==> src/rtl/seg_disp_pkg.sv <==
// Shared constants, types and helpers for the 7-segment scan multiplexer.
package seg_disp_pkg;

    localparam int unsigned DEF_NUM_DIGITS = 4;
    localparam int unsigned IDX_W          = $clog2(DEF_NUM_DIGITS);

    typedef logic [IDX_W-1:0]          digit_idx_t;
    typedef logic [DEF_NUM_DIGITS-1:0] anode_t;

    localparam anode_t ANODE_OFF = '1;

    typedef struct packed {
        logic [4*DEF_NUM_DIGITS-1:0] digits;
        logic [DEF_NUM_DIGITS-1:0]   dots;
        logic [DEF_NUM_DIGITS-1:0]   blank;
    } frame_t;

    // Active-low one-hot anode for the given digit index.
    function automatic anode_t anode_sel(input digit_idx_t idx);
        anode_t a;
        a      = ANODE_OFF;
        a[idx] = 1'b0;
        return a;
    endfunction

endpackage

==> src/rtl/scan_tick_gen.sv <==
// Slot prescaler: marks the last cycle of each digit slot and the anodes-off guard window.
module scan_tick_gen #(
    parameter int unsigned REFRESH_DIV  = 100000,
    parameter int unsigned GUARD_CYCLES = 2000
) (
    input  logic clk,
    input  logic rst_n,
    output logic slot_tick,
    output logic in_guard
);

    localparam int unsigned CNT_W = $clog2(REFRESH_DIV);
    localparam logic [CNT_W-1:0] CNT_LAST  = CNT_W'(REFRESH_DIV - 1);
    localparam logic [CNT_W-1:0] GUARD_END = CNT_W'(GUARD_CYCLES);

    logic [CNT_W-1:0] div_cnt_q, div_cnt_d;

    assign slot_tick = (div_cnt_q == CNT_LAST);
    assign in_guard  = (div_cnt_q < GUARD_END);

    always_comb begin
        div_cnt_d = div_cnt_q + 1'b1;
        if (slot_tick) begin
            div_cnt_d = '0;
        end
    end

    always_ff @(posedge clk) begin
        if (!rst_n) begin
            div_cnt_q <= '0;
        end else begin
            div_cnt_q <= div_cnt_d;
        end
    end

endmodule

==> src/rtl/seg_scan_mux.sv <==
// Four-digit 7-segment scanner: rotates one active-low anode per slot with a guard gap,
// double-buffered digit data and optional leading-zero suppression.
module seg_scan_mux
    import seg_disp_pkg::*;
#(
    parameter int unsigned NUM_DIGITS   = DEF_NUM_DIGITS,
    parameter int unsigned REFRESH_DIV  = 100000,
    parameter int unsigned GUARD_CYCLES = 2000
) (
    input  logic                    clk,
    input  logic                    rst_n,
    input  logic                    load,
    input  logic [4*NUM_DIGITS-1:0] digits,
    input  logic [NUM_DIGITS-1:0]   dots,
    input  logic [NUM_DIGITS-1:0]   blank,
    input  logic                    lz_en,
    output logic [NUM_DIGITS-1:0]   anode_n,
    output logic [3:0]              nibble,
    output logic                    dot_n,
    output logic                    frame_start
);

    localparam digit_idx_t LAST_IDX = digit_idx_t'(NUM_DIGITS - 1);

    logic       slot_tick;
    logic       in_guard;
    logic       frame_wrap;
    digit_idx_t idx_q, idx_d;

    frame_t in_frame;
    frame_t shadow_q, shadow_d;
    frame_t active_q, active_d;

    logic [NUM_DIGITS-1:0] dark;
    logic                  zero_run;

    anode_t     anode_q, anode_d;
    logic [3:0] nibble_q, nibble_d;
    logic       dot_n_q, dot_n_d;
    logic       frame_start_q, frame_start_d;

    scan_tick_gen #(
        .REFRESH_DIV  (REFRESH_DIV),
        .GUARD_CYCLES (GUARD_CYCLES)
    ) u_scan_tick_gen (
        .clk       (clk),
        .rst_n     (rst_n),
        .slot_tick (slot_tick),
        .in_guard  (in_guard)
    );

    assign frame_wrap = slot_tick && (idx_q == LAST_IDX);
    assign in_frame   = '{digits: digits, dots: dots, blank: blank};

    always_comb begin
        idx_d = idx_q;
        if (slot_tick) begin
            idx_d = frame_wrap ? '0 : idx_q + 1'b1;
        end
    end

    // Active only changes when a new frame starts; a coincident load bypasses the shadow.
    always_comb begin
        shadow_d = load ? in_frame : shadow_q;
        active_d = frame_wrap ? shadow_d : active_q;
    end

    // Walk from the most significant digit down while every digit seen so far is a bare zero.
    always_comb begin
        zero_run = lz_en;
        dark     = '0;
        for (int i = NUM_DIGITS - 1; i >= 0; i--) begin
            zero_run = zero_run && (active_q.digits[4*i +: 4] == 4'h0) && !active_q.dots[i];
            dark[i]  = active_q.blank[i] || (zero_run && (i != 0));
        end
    end

    always_comb begin
        anode_d       = anode_sel(idx_q);
        if (in_guard || dark[idx_q]) begin
            anode_d = ANODE_OFF;
        end
        nibble_d      = active_q.digits[{idx_q, 2'b00} +: 4];
        dot_n_d       = ~active_q.dots[idx_q];
        frame_start_d = frame_wrap;
    end

    always_ff @(posedge clk) begin
        if (!rst_n) begin
            idx_q         <= '0;
            shadow_q      <= '0;
            active_q      <= '0;
            anode_q       <= ANODE_OFF;
            nibble_q      <= 4'h0;
            dot_n_q       <= 1'b1;
            frame_start_q <= 1'b0;
        end else begin
            idx_q         <= idx_d;
            shadow_q      <= shadow_d;
            active_q      <= active_d;
            anode_q       <= anode_d;
            nibble_q      <= nibble_d;
            dot_n_q       <= dot_n_d;
            frame_start_q <= frame_start_d;
        end
    end

    assign anode_n     = anode_q;
    assign nibble      = nibble_q;
    assign dot_n       = dot_n_q;
    assign frame_start = frame_start_q;

endmodule

==> config.mk <==
export PLATFORM = asap7
export DESIGN_NAME = seg_scan_mux
export DESIGN_NICKNAME = d
export VERILOG_FILES = /design/src/rtl/seg_disp_pkg.sv /design/src/rtl/scan_tick_gen.sv /design/src/rtl/seg_scan_mux.sv
export SDC_FILE = /design/constraint.sdc
export NUM_CORES = 1
export LEC_CHECK = 0
export BUFFER_PORTS_ARGS = -buffer_cell BUFx2_ASAP7_75t_R
export CAP_MARGIN = 40
export CORE_MARGIN = 1.5
export CORE_UTILIZATION = 45
export CORNER = BC
export CTS_BUF_LIST = BUFx4_ASAP7_75t_R BUFx8_ASAP7_75t_R
export DETAILED_ROUTE_END_ITERATION = 6
export GPL_ROUTABILITY_DRIVEN = 0
export HOLD_SLACK_MARGIN = 8.0
export MAX_ROUTING_LAYER = M5
export PLACE_DENSITY = 0.65
export SLEW_MARGIN = 20
export SYNTH_ARGS = -nofsm -noshare
export SYNTH_HDL_FRONTEND = slang
export SYNTH_HIERARCHICAL = 1
export SYNTH_MINIMUM_KEEP_SIZE = 0
export SYNTH_SLANG_ARGS = --single-unit
==> constraint.sdc <==
# times in ps, capacitances in fF
create_clock -name clk -period 350 [get_ports clk]
set_clock_uncertainty 10 [all_clocks]
set_input_delay 70 -clock clk [delete_from_list [all_inputs] [get_ports clk]]
set_output_delay 70 -clock clk [all_outputs]
set_load 1 [all_outputs]
==> flow_summary.ini, run 1 <==
[status]
status = finished, final reports clean

[logic_synthesis]
ys_ff_latch = 77
synthCells = 366
yosys.cell_count.top_type = DFFHQNx1
yosysUniqueCellTypes = 32
asyncSetResetFlopFracSynth_pct = 0
ys_seq_area_share_pct = 46.0
yosys.area.top_type_share_pct = 46.0
synthTopCellsByArea = DFFHQNx1 46%, OA211x2 6.2%, AO21x1 5.9%, AND2x2 5.6%, NOR2x1 4.7%
synth_flop_cell = DFFHQNx1
syn-cell-area_um2 = 48.8
yosys_warnings = 33
synth.cells.most_frequent = 77 x DFFHQNx1, 51 x INVx1, 33 x AO21x1
synth.largest_area_cell = DFFHQNx1
synth_nets = 394
avgSynthCellArea_um2 = 0.133

[power_and_ir_drop]
power.density_mw_per_mm2 = 11600
seqPwrFrac_pct = 55.0
p_leak_nw = 33.7
clock_power_share_pct = 38.4
netSwitchingFraction_pct = 21.2
ir_worst_vdd_v = 0.00389
power_switching_mw = 0.132
p_int_mw = 0.489
p_comb_share_pct = 6.6

[finish]
syn2layout_area_growth_pct = 10.1
fin_util_pct = 50.5
diodes = 0
drive_above_1_share_pct = 32.8
final_nets = 423

[detailed_routing]
num_vias = 3030
drt-initial-drc-count = 81
drt-pass1-iter-count = 2
wl_m3_um = 344
wl_m4_um = 40
drtAntennaViolNets = 0
drc = 0
wl_um = 756
detail_route.wl_per_cell_um = 1.59
avgViaCountPerCell = 6.38
wl_m2_um = 330

[clocking]
post-cts-setup-buffer-count = 0
clkLatencyLatePin_ps = 46
clkSlewWorstSetupHoldPaths_ps = 16
cts_hold_buf = 0
cts-root-buf = BUFx4
htree_levels = 3
cts_sinks = 77
cts_buffer_depth = 2
cts_resized = 0
cts_tree = done
cts_buffers = 9

[sta]
finalSetupViolCount = 0
worst_slew_pin_slew_ps = 164
fin_crit_sh_pct = 69.7
slew_headroom_pct = 48.8
fin_setup_tns_ps = 0
hold_viol_final = 0
fmax_mhz = 4100
slew_viol_final = 0
period_minus_slack_ps = 244
rsz0062_at_grt = false

[die]
ios = 38
initial_core_util_pct = 45.9
die_w_um = 13.4
dieArea_um2 = 180
core-area_um2 = 106
num_rows = 38
fp.dieH_um = 13.4

[global_route]
first_global_vias = 2845
grt_max_degree = 52
globalRouteTotalUtil_pct = 6.91
grt.overflow.total = 0
grt_pass1_wl_mm = 1.26

[place]
io_buffers = 37
dp_hpwl_um = 537

[min_path]
hold_class = flip-flop to flip-flop

[worst_setup_path]
slowest_delay_ps = 59
crit_family = simple AND/OR/NAND/NOR gates
cp_max_fo = 15
arrival_ps = 272
critPathKind = flip-flop to flip-flop
cp-end-kind = flip-flop
critPathSlowestCell = OR5x1
cp_cell_sequence = OR5x1 -> INVx1 -> AND4x1 -> BUFx3 -> XNOR2x2 -> AND2x2
cp.required_ps = 378
start_kind = flip-flop
reg2reg_slack_ps = 106
crit_buf_inv = 2

[job]
max_cap_violations = 0
## path summary, 6_finish.rpt
check / startpoint / to / cells past startpoint
min reg2reg: active_q[3]$_SDFFE_PN0P_ / active_q[3]$_SDFFE_PN0P_ / 1
max: u_scan_tick_gen/div_cnt_q[0]$_SDFF_PP0_ / idx_q[0]$_SDFFE_PN0P_ / 6
max reg2reg: u_scan_tick_gen/div_cnt_q[0]$_SDFF_PP0_ / idx_q[0]$_SDFFE_PN0P_ / 6
min: active_q[3]$_SDFFE_PN0P_ / active_q[3]$_SDFFE_PN0P_ / 1
## metal layers
| layer | global-route usage [%] | vias up | part of all wire (%) |
|---|---|---|---|
| M5 | 2.90 | 0 | 5.4 |
| M4 | 1.50 | 36 | 5.3 |
| M6 | - | 0 | 0 |
| M7 | - | - | 0 |
| M2 | 11.9 | 1599 | 44 |
| M3 | 9.77 | 117 | 46 |
| M1 | - | 1278 | - |
## per-stage QoR
| stage | instance area (um2) | hold slack (ps) | total power, mW | instances | worst slack, ps |
|---|---|---|---|---|---|
| global route | 53.7 | 27.2 | 0.636 | 475 | 99.3 |
| floorplan | 48.8 | 24.3 | 0.387 | 366 | 117 |
| detailed placement | 51.8 | 25.5 | 0.395 | 460 | 103 |
| finish | 53.7 | 25.6 | 0.621 | 475 | 106 |
| global placement | 51.8 | 25.3 | 0.394 | 460 | 106 |
| CTS | 53.7 | 25.7 | 0.624 | 475 | 106 |
## sequential cells by signal (all words and copies together) (netlist names)
name / cells
active_q: 24
anode_n: 4
dot_n: 1
frame_start: 1
idx_q: 2
nibble: 4
shadow_q: 24
u_scan_tick_gen/div_cnt_q: 17
## final cells by class
| type | instances | area [um2] |
|---|---|---|
| repair buffers | 40 | 2.96 |
| flip-flops and latches | 77 | 22.5 |
| clock buffers | 15 | 1.90 |
| fillers | 568 | 52.6 |
| well taps | 76 | 2.22 |
| multi-input cells | 216 | 22.0 |
| inverters | 51 | 2.23 |
## cells in the final DEF, fill, tap and decap left out
cell	instances
NOR3x1	1
AND2x4	1
OR2x2	5
AND4x1	6
AND3x1	11
OAI21x1	16
AOI21x1	1
AO21x1	33
XNOR2x2	3
XNOR2x1	1
OR4x1	4
OR3x1	6
NOR2x2	1
DFFHQNx1	77
BUFx2	37
AND3x2	1
NAND2x1	16
BUFx4	10
OR5x1	5
OA211x2	26
BUFx8	5
NAND2x2	1
INVx1	51
BUFx3	3
AND5x1	4
OA31x2	1
AND2x2	31
XOR2x2	1
AOI22x1	10
NOR2x1	26
OA21x2	5
## power groups by stage
stage,Combinational (mW),Sequential [mW],Clock [mW]
CTS,0.0411,0.342,0.241
floorplan,0.0332,0.353,0
global route,0.0431,0.342,0.251
detailed placement,0.0409,0.354,0
global placement,0.0410,0.354,0
finish,0.0409,0.342,0.238
## cell families (layout without fill, tap and decap cells)
| logic type | Yosys count | count (layout) | share of synthesized area, % |
|---|---|---|---|
| XOR/XNOR | 5 | 5 | 1.67 |
| AO/OA/AOI/OAI | 92 | 92 | 20.7 |
| AND/OR/NAND/NOR | 119 | 119 | 22.7 |
| flip-flops | 77 | 77 | 46.0 |
| buffers and inverters | 73 | 106 | 8.96 |
No activity file was read; power rests on OpenSTA's default activity.
==> inputs of run 2 (changes only) <==
--- a/config.mk
+++ b/config.mk
@@ -5,6 +5,7 @@
 export SDC_FILE = /design/constraint.sdc
 export NUM_CORES = 1
 export LEC_CHECK = 0
+export ABC_AREA = 1
 export BUFFER_PORTS_ARGS = -buffer_cell BUFx2_ASAP7_75t_R
 export CAP_MARGIN = 40
 export CORE_MARGIN = 1.5
@@ -15,7 +16,7 @@
 export GPL_ROUTABILITY_DRIVEN = 0
 export HOLD_SLACK_MARGIN = 8.0
 export MAX_ROUTING_LAYER = M5
-export PLACE_DENSITY = 0.65
+export PLACE_DENSITY = 0.68
 export SLEW_MARGIN = 20
 export SYNTH_ARGS = -nofsm -noshare
 export SYNTH_HDL_FRONTEND = slang
==> constraint.sdc (replaced) <==
# times in ps, capacitances in fF
create_clock -name clk -period 220 [get_ports clk]
set_clock_uncertainty 10 [all_clocks]
set_input_delay 44 -clock clk [delete_from_list [all_inputs] [get_ports clk]]
set_output_delay 44 -clock clk [all_outputs]
set_load 1 [all_outputs]
==> flow_summary.ini, run 2 <==
[logic_synthesis]
synth_compound_area_share_pct = 19.0
yosys.cell_count.top_type = DFFHQNx1
ys_ff_latch = 77
synth_flop_cell = DFFHQNx1
synth_comb_area_leader = simple AND/OR/NAND/NOR gates
yosys.area.top_type_share_pct = 43.9
synthCells = 371
synthSimpleGateAreaFrac_pct = 24.2
avgSynthCellArea_um2 = 0.138
synth.largest_area_cell = DFFHQNx1
yosysUniqueCellTypes = 29
ys_seq_area_share_pct = 43.9
synth.cells.most_frequent = 77 x DFFHQNx1, 48 x INVx1, 48 x NOR2x1
synth-xor-area-share_pct = 4.70
synth_nets = 399
synthTopCellsByArea = DFFHQNx1 44%, NOR2x1 8.2%, NAND2x1 5.6%, INVx1 4.1%, NOR2x2 3.7%
asyncSetResetFlopFracSynth_pct = 0
yosys_warnings = 33
syn-cell-area_um2 = 51.2
synth-adder-area-share_pct = 0

[status]
status = finished, final reports clean

[finish]
final_nets = 465
final_common_cell = DFFHQNx1
syn2layout_area_growth_pct = 14.9
drive_above_1_share_pct = 40.3
diodes = 0
final_cell_mix = 77 x DFFHQNx1, 48 x INVx1, 48 x NOR2x1, 48 x BUFx2, 33 x NAND2x1
instances_no_fill = 520
reg_top3 = active_q: 24 flops, shadow_q: 24 flops, u_scan_tick_gen/div_cnt_q: 17 flops

[power_and_ir_drop]
ir_worst_vdd_v = 0.00573
power.density_mw_per_mm2 = 16300
p_int_mw = 0.697
seqPwrFrac_pct = 56.7
p_comb_share_pct = 7.9
netSwitchingFraction_pct = 27.3
power_switching_mw = 0.261
p_leak_nw = 37.1
clock_power_share_pct = 35.4
power_mw = 0.958

[clocking]
cts_resized = 0
cts_buffers = 9
cts_sinks = 77
clkSlewWorstSetupHoldPaths_ps = 20
htree_levels = 3
cts-root-buf = BUFx4
cts_tree = done
clkLatencyLatePin_ps = 48
cts_buffer_depth = 2

[detailed_routing]
avgViaCountPerCell = 5.89
wl_m4_um = 50
drt-pass1-iter-count = 2
wl_m3_um = 364
drt-initial-drc-count = 79
wl_m2_um = 350
drtAntennaViolNets = 0
wl_um = 803
num_vias = 3061
dr.max_layer_used = M5
drc = 0
detail_route.wl_per_cell_um = 1.54

[place]
io_buffers = 37
dp_hpwl_um = 626
dp_cells = 491

[die]
num_rows = 39
fp.dieH_um = 13.7
ios = 38
die_w_um = 13.7
initial_core_util_pct = 45.7
dieArea_um2 = 187
core-area_um2 = 112

[global_route]
grt.overflow.total = 0
grt_max_degree = 29
grt_pass1_wl_mm = 1.32
globalRouteTotalUtil_pct = 7.33
first_global_vias = 2889

[worst_setup_path]
cp.required_ps = 251
arrival_ps = 241
crit_cells = 5
cp_cell_sequence = NOR2x1 -> AND4x1 -> AND4x1 -> AND3x1 -> AO22x2
cpMostUsedCell = AND4x1
cp-end-kind = flip-flop
crit_buf_inv = 0
slowest_delay_ps = 49
start_kind = flip-flop
r2r_cells = 5
critPathSlowestCell = DFFHQNx1
critPathKind = flip-flop to flip-flop
cp_max_fo = 15
crit_family = simple AND/OR/NAND/NOR gates

[sta]
period_minus_slack_ps = 211
slew_headroom_pct = 78.7
fin_setup_tns_ps = 0
finalSetupViolCount = 0
rsz0062_at_grt = false
hold_viol_final = 0
slew_viol_final = 0
fin_crit_sh_pct = 95.8
fmax_mhz = 4740
worst_slew_pin_slew_ps = 68.2

[min_path]
hold_class = input pin to flip-flop
holdPathStages = 3

[job]
max_cap_violations = 0
[run 2: cell count changes after synthesis, moves of 12 or more]
cell / previous run / this run
NOR2x2: 1 / 13
AO22x1: 0 / 14
NOR2x1: 26 / 48
OA211x2: 26 / 1
NAND2x1: 16 / 33
AO21x1: 33 / 16
[run 2: worst paths after layout]
path / from / to / slack [ps]
max reg2reg: u_scan_tick_gen/div_cnt_q[7]$_SDFF_PP0_ / active_q[2]$_SDFFE_PN0P_ / 9
max: u_scan_tick_gen/div_cnt_q[7]$_SDFF_PP0_ / active_q[2]$_SDFFE_PN0P_ / 9
min reg2reg: active_q[0]$_SDFFE_PN0P_ / active_q[0]$_SDFFE_PN0P_ / 34
min: dots[3] / shadow_q[7]$_SDFF_PN0_ / 12
[run 2: power by group through the flow]
stage               sequential, mW  clock, mW  combinational, mW
floorplan                    0.564          0             0.0602
finish                       0.543      0.340             0.0755
detailed placement           0.564          0             0.0716
global placement             0.564          0             0.0709
global route                 0.543      0.361             0.0793
CTS                          0.543      0.345             0.0762
[run 2: final cells by class]
cell class / count / area (um2)
clock inverter: 7 / 0.714
fill: 590 / 53.2
multi-input combinational: 226 / 24.5
sequential: 77 / 22.5
clock buffer: 9 / 0.919
inverter: 51 / 2.32
timing repair buffer: 72 / 5.60
tap: 78 / 2.27
[run 2: kinds of logic (layout without fill, tap and decap cells)]
| logic type | count (synthesis) | in the layout |
|---|---|---|
| AOI/OAI and AO/OA | 83 | 83 |
| xor gates and xnor gates | 15 | 15 |
| DFF | 77 | 77 |
| buffers and inverters | 68 | 139 |
| and+or+nand+nor | 128 | 128 |
[run 2: repair_timing]
| action | CTS | global route |
|---|---|---|
| setup endpoints to repair | 0 | 3 |
| setup buffers | 0 | 2 |
| hold buffers | 11 | 0 |
| hold endpoints to repair | 11 | 0 |
[run 2: metal layers]
layer,global-route usage (%),vias up
M5,2.84,0
M4,1.68,33
M2,13.1,1603
M7,-,-
M3,10.1,112
M1,-,1313
M6,-,0
[run 2: worst reg2reg max path, stage by stage (launching register included)]
cell and delay (ps):
DFFHQNx1 49, NOR2x1 16, AND4x1 23, AND4x1 31, AND3x1 46, AO22x2 29
[run 2: metrics by stage]
stage / area, um2 / util [%] / hold WS [ps] / setup slack [ps]
2_1_floorplan: 51.2 / - / 32.0 / 11.0
3_3_place_gp: 56.2 / 50.1 / 33.3 / 6.76
3_5_place_dp: 56.2 / 50.1 / 33.7 / 4.25
4_1_cts: 58.6 / 52.3 / 10.5 / 2.26
5_1_grt: 58.8 / 52.5 / 8.93 / 0.936
6_report: 58.8 / 52.5 / 11.9 / 9.24
==> inputs of run 3 (changes only) <==
--- a/config.mk
+++ b/config.mk
@@ -5,18 +5,17 @@
 export SDC_FILE = /design/constraint.sdc
 export NUM_CORES = 1
 export LEC_CHECK = 0
-export ABC_AREA = 1
 export BUFFER_PORTS_ARGS = -buffer_cell BUFx2_ASAP7_75t_R
 export CAP_MARGIN = 40
 export CORE_MARGIN = 1.5
-export CORE_UTILIZATION = 45
+export CORE_UTILIZATION = 55
 export CORNER = BC
 export CTS_BUF_LIST = BUFx4_ASAP7_75t_R BUFx8_ASAP7_75t_R
 export DETAILED_ROUTE_END_ITERATION = 6
 export GPL_ROUTABILITY_DRIVEN = 0
 export HOLD_SLACK_MARGIN = 8.0
 export MAX_ROUTING_LAYER = M5
-export PLACE_DENSITY = 0.68
+export PLACE_DENSITY = 0.8
 export SLEW_MARGIN = 20
 export SYNTH_ARGS = -nofsm -noshare
 export SYNTH_HDL_FRONTEND = slang
==> flow_summary.ini, run 3 (synthesis gave the netlist of run 1 again) <==
[sta]
rsz0062_at_grt = false
hold_ws_ps = 12.7
period_minus_slack_ps = 205
layout_setup_ws_ps = 14.9
worst_slew_pin_slew_ps = 88.0
fin_setup_tns_ps = 0
hold_viol_final = 0
fin_crit_sh_pct = 93.2
slew_viol_final = 0
slew_headroom_pct = 72.5
fmax_mhz = 4880
finalSetupViolCount = 0

[die]
num_rows = 34
die_w_um = 12.4
ios = 38
fp.dieH_um = 12.4
dieArea_um2 = 154
core-area_um2 = 86.3
initial_core_util_pct = 56.6

[worst_setup_path]
start_kind = flip-flop
reg2reg_to = active_q[14]$_SDFFE_PN0P_
r2r_cells = 5
cp.required_ps = 254
arrival_ps = 239
cp_max_fo = 25
reg2reg_slack_ps = 15
critPathKind = flip-flop to flip-flop
r2r_start = u_scan_tick_gen/div_cnt_q[2]$_SDFF_PP0_
cp-end-kind = flip-flop

[power_and_ir_drop]
clock_power_share_pct = 32.2
ir_worst_vdd_v = 0.00488
netSwitchingFraction_pct = 23.2
power_switching_mw = 0.210
p_comb_share_pct = 7.9
power.density_mw_per_mm2 = 16600
seqPwrFrac_pct = 59.9
p_int_mw = 0.696
power_mw = 0.906
p_leak_nw = 35.1

[place]
pre_cts_slack_ps = 11.6
placed_cell_area_um2 = 53.2
dp_cells = 469
dp_hpwl_um = 599
io_buffers = 37

[global_route]
grt_pass1_wl_mm = 1.32
grt.overflow.total = 0
globalRouteTotalUtil_pct = 8.50
first_global_vias = 2981
grt_max_degree = 26

[detailed_routing]
drtAntennaViolNets = 0
wl_m4_um = 55
drc = 0
drt-pass1-iter-count = 4
wl_um = 781
num_vias = 3131
detail_route.wl_per_cell_um = 1.62
drt-initial-drc-count = 107
avgViaCountPerCell = 6.48
wl_m3_um = 370
wl_m2_um = 319

[finish]
syn2layout_area_growth_pct = 11.8
diodes = 0
drive_above_1_share_pct = 35.4
final_nets = 441
final_common_cell = DFFHQNx1
instances_no_fill = 483
fin_util_pct = 63.3
final_cell_mix = 77 x DFFHQNx1, 51 x INVx1, 38 x BUFx2, 33 x AO21x1, 31 x AND2x2
reg_top3 = active_q: 24 flops, shadow_q: 24 flops, u_scan_tick_gen/div_cnt_q: 17 flops
final_area_um2 = 54.6

[clocking]
cts_sinks = 77
cts_tree = done
cts_resized = 0
cts_buffer_depth = 2
cts-root-buf = BUFx4
clkLatencyLatePin_ps = 46
cts_buffers = 9
clkSlewWorstSetupHoldPaths_ps = 17
htree_levels = 3

[min_path]
holdPathEnd = shadow_q[2]$_SDFF_PN0_
holdPathStages = 3
hold_class = input pin to flip-flop
min_from = blank[2]

[status]
status = finished, final reports clean

[job]
max_cap_violations = 0
run 3: cell count changes in the layout (fill, tap and decap cells not counted), sizes merged, moves of 13 or more:
cell	before	now
NAND2	34	17
AO22	24	0
NOR2	61	27
OA211	1	26
BUF	81	68
AO21	16	33
run 3: power by group through the flow:
stage	Sequential [mW]	Clock (mW)	Combinational, mW
detailed placement	0.562	0	0.0719
CTS	0.543	0.293	0.0727
global route	0.542	0.310	0.0758
global placement	0.561	0	0.0712
floorplan	0.562	0	0.0527
finish	0.543	0.291	0.0720
run 3: worst max-delay path by stage:
stage	slack, ps	from	end
finish	15	u_scan_tick_gen/div_cnt_q[2]$_SDFF_PP0_	active_q[14]$_SDFFE_PN0P_
global route	13	u_scan_tick_gen/div_cnt_q[2]$_SDFF_PP0_	active_q[23]$_SDFFE_PN0P_
CTS	17	u_scan_tick_gen/div_cnt_q[2]$_SDFF_PP0_	active_q[7]$_SDFFE_PN0P_
detailed placement	12	u_scan_tick_gen/div_cnt_q[2]$_SDFF_PP0_	active_q[14]$_SDFFE_PN0P_
global placement	15	u_scan_tick_gen/div_cnt_q[2]$_SDFF_PP0_	active_q[12]$_SDFFE_PN0P_
floorplan	1	u_scan_tick_gen/div_cnt_q[0]$_SDFF_PP0_	active_q[0]$_SDFFE_PN0P_
run 3: area by class of cell:
type / count / area [um2]
fill: 462 / 31.7
timing repair buffer: 58 / 4.64
tap: 68 / 1.98
sequential: 77 / 22.5
multi-input combinational: 216 / 22.0
clock buffer: 10 / 1.09
inverter: 51 / 2.23
clock inverter: 3 / 0.175
run 3: what timing repair did:
action,CTS,global route
hold buffers,1,0
setup buffers,0,0
endpoints found under the hold margin,1,0
run 3: worst max-delay path, cell delays in order (launching register included):
cell,delay (ps)
DFFHQNx1,44
OR5x1,37
INVx1,8
AND4x1,34
NAND2x2,33
OA211x2,32
run 3: routing by layer:
layer	part of all wire (%)	track usage, %	vias to the layer above
M1	-	-	1312
M2	41	14.6	1672
M3	47	12.6	113
M4	7.0	2.36	34
M5	4.6	2.32	0
M6	0	-	0
M7	0	-	-
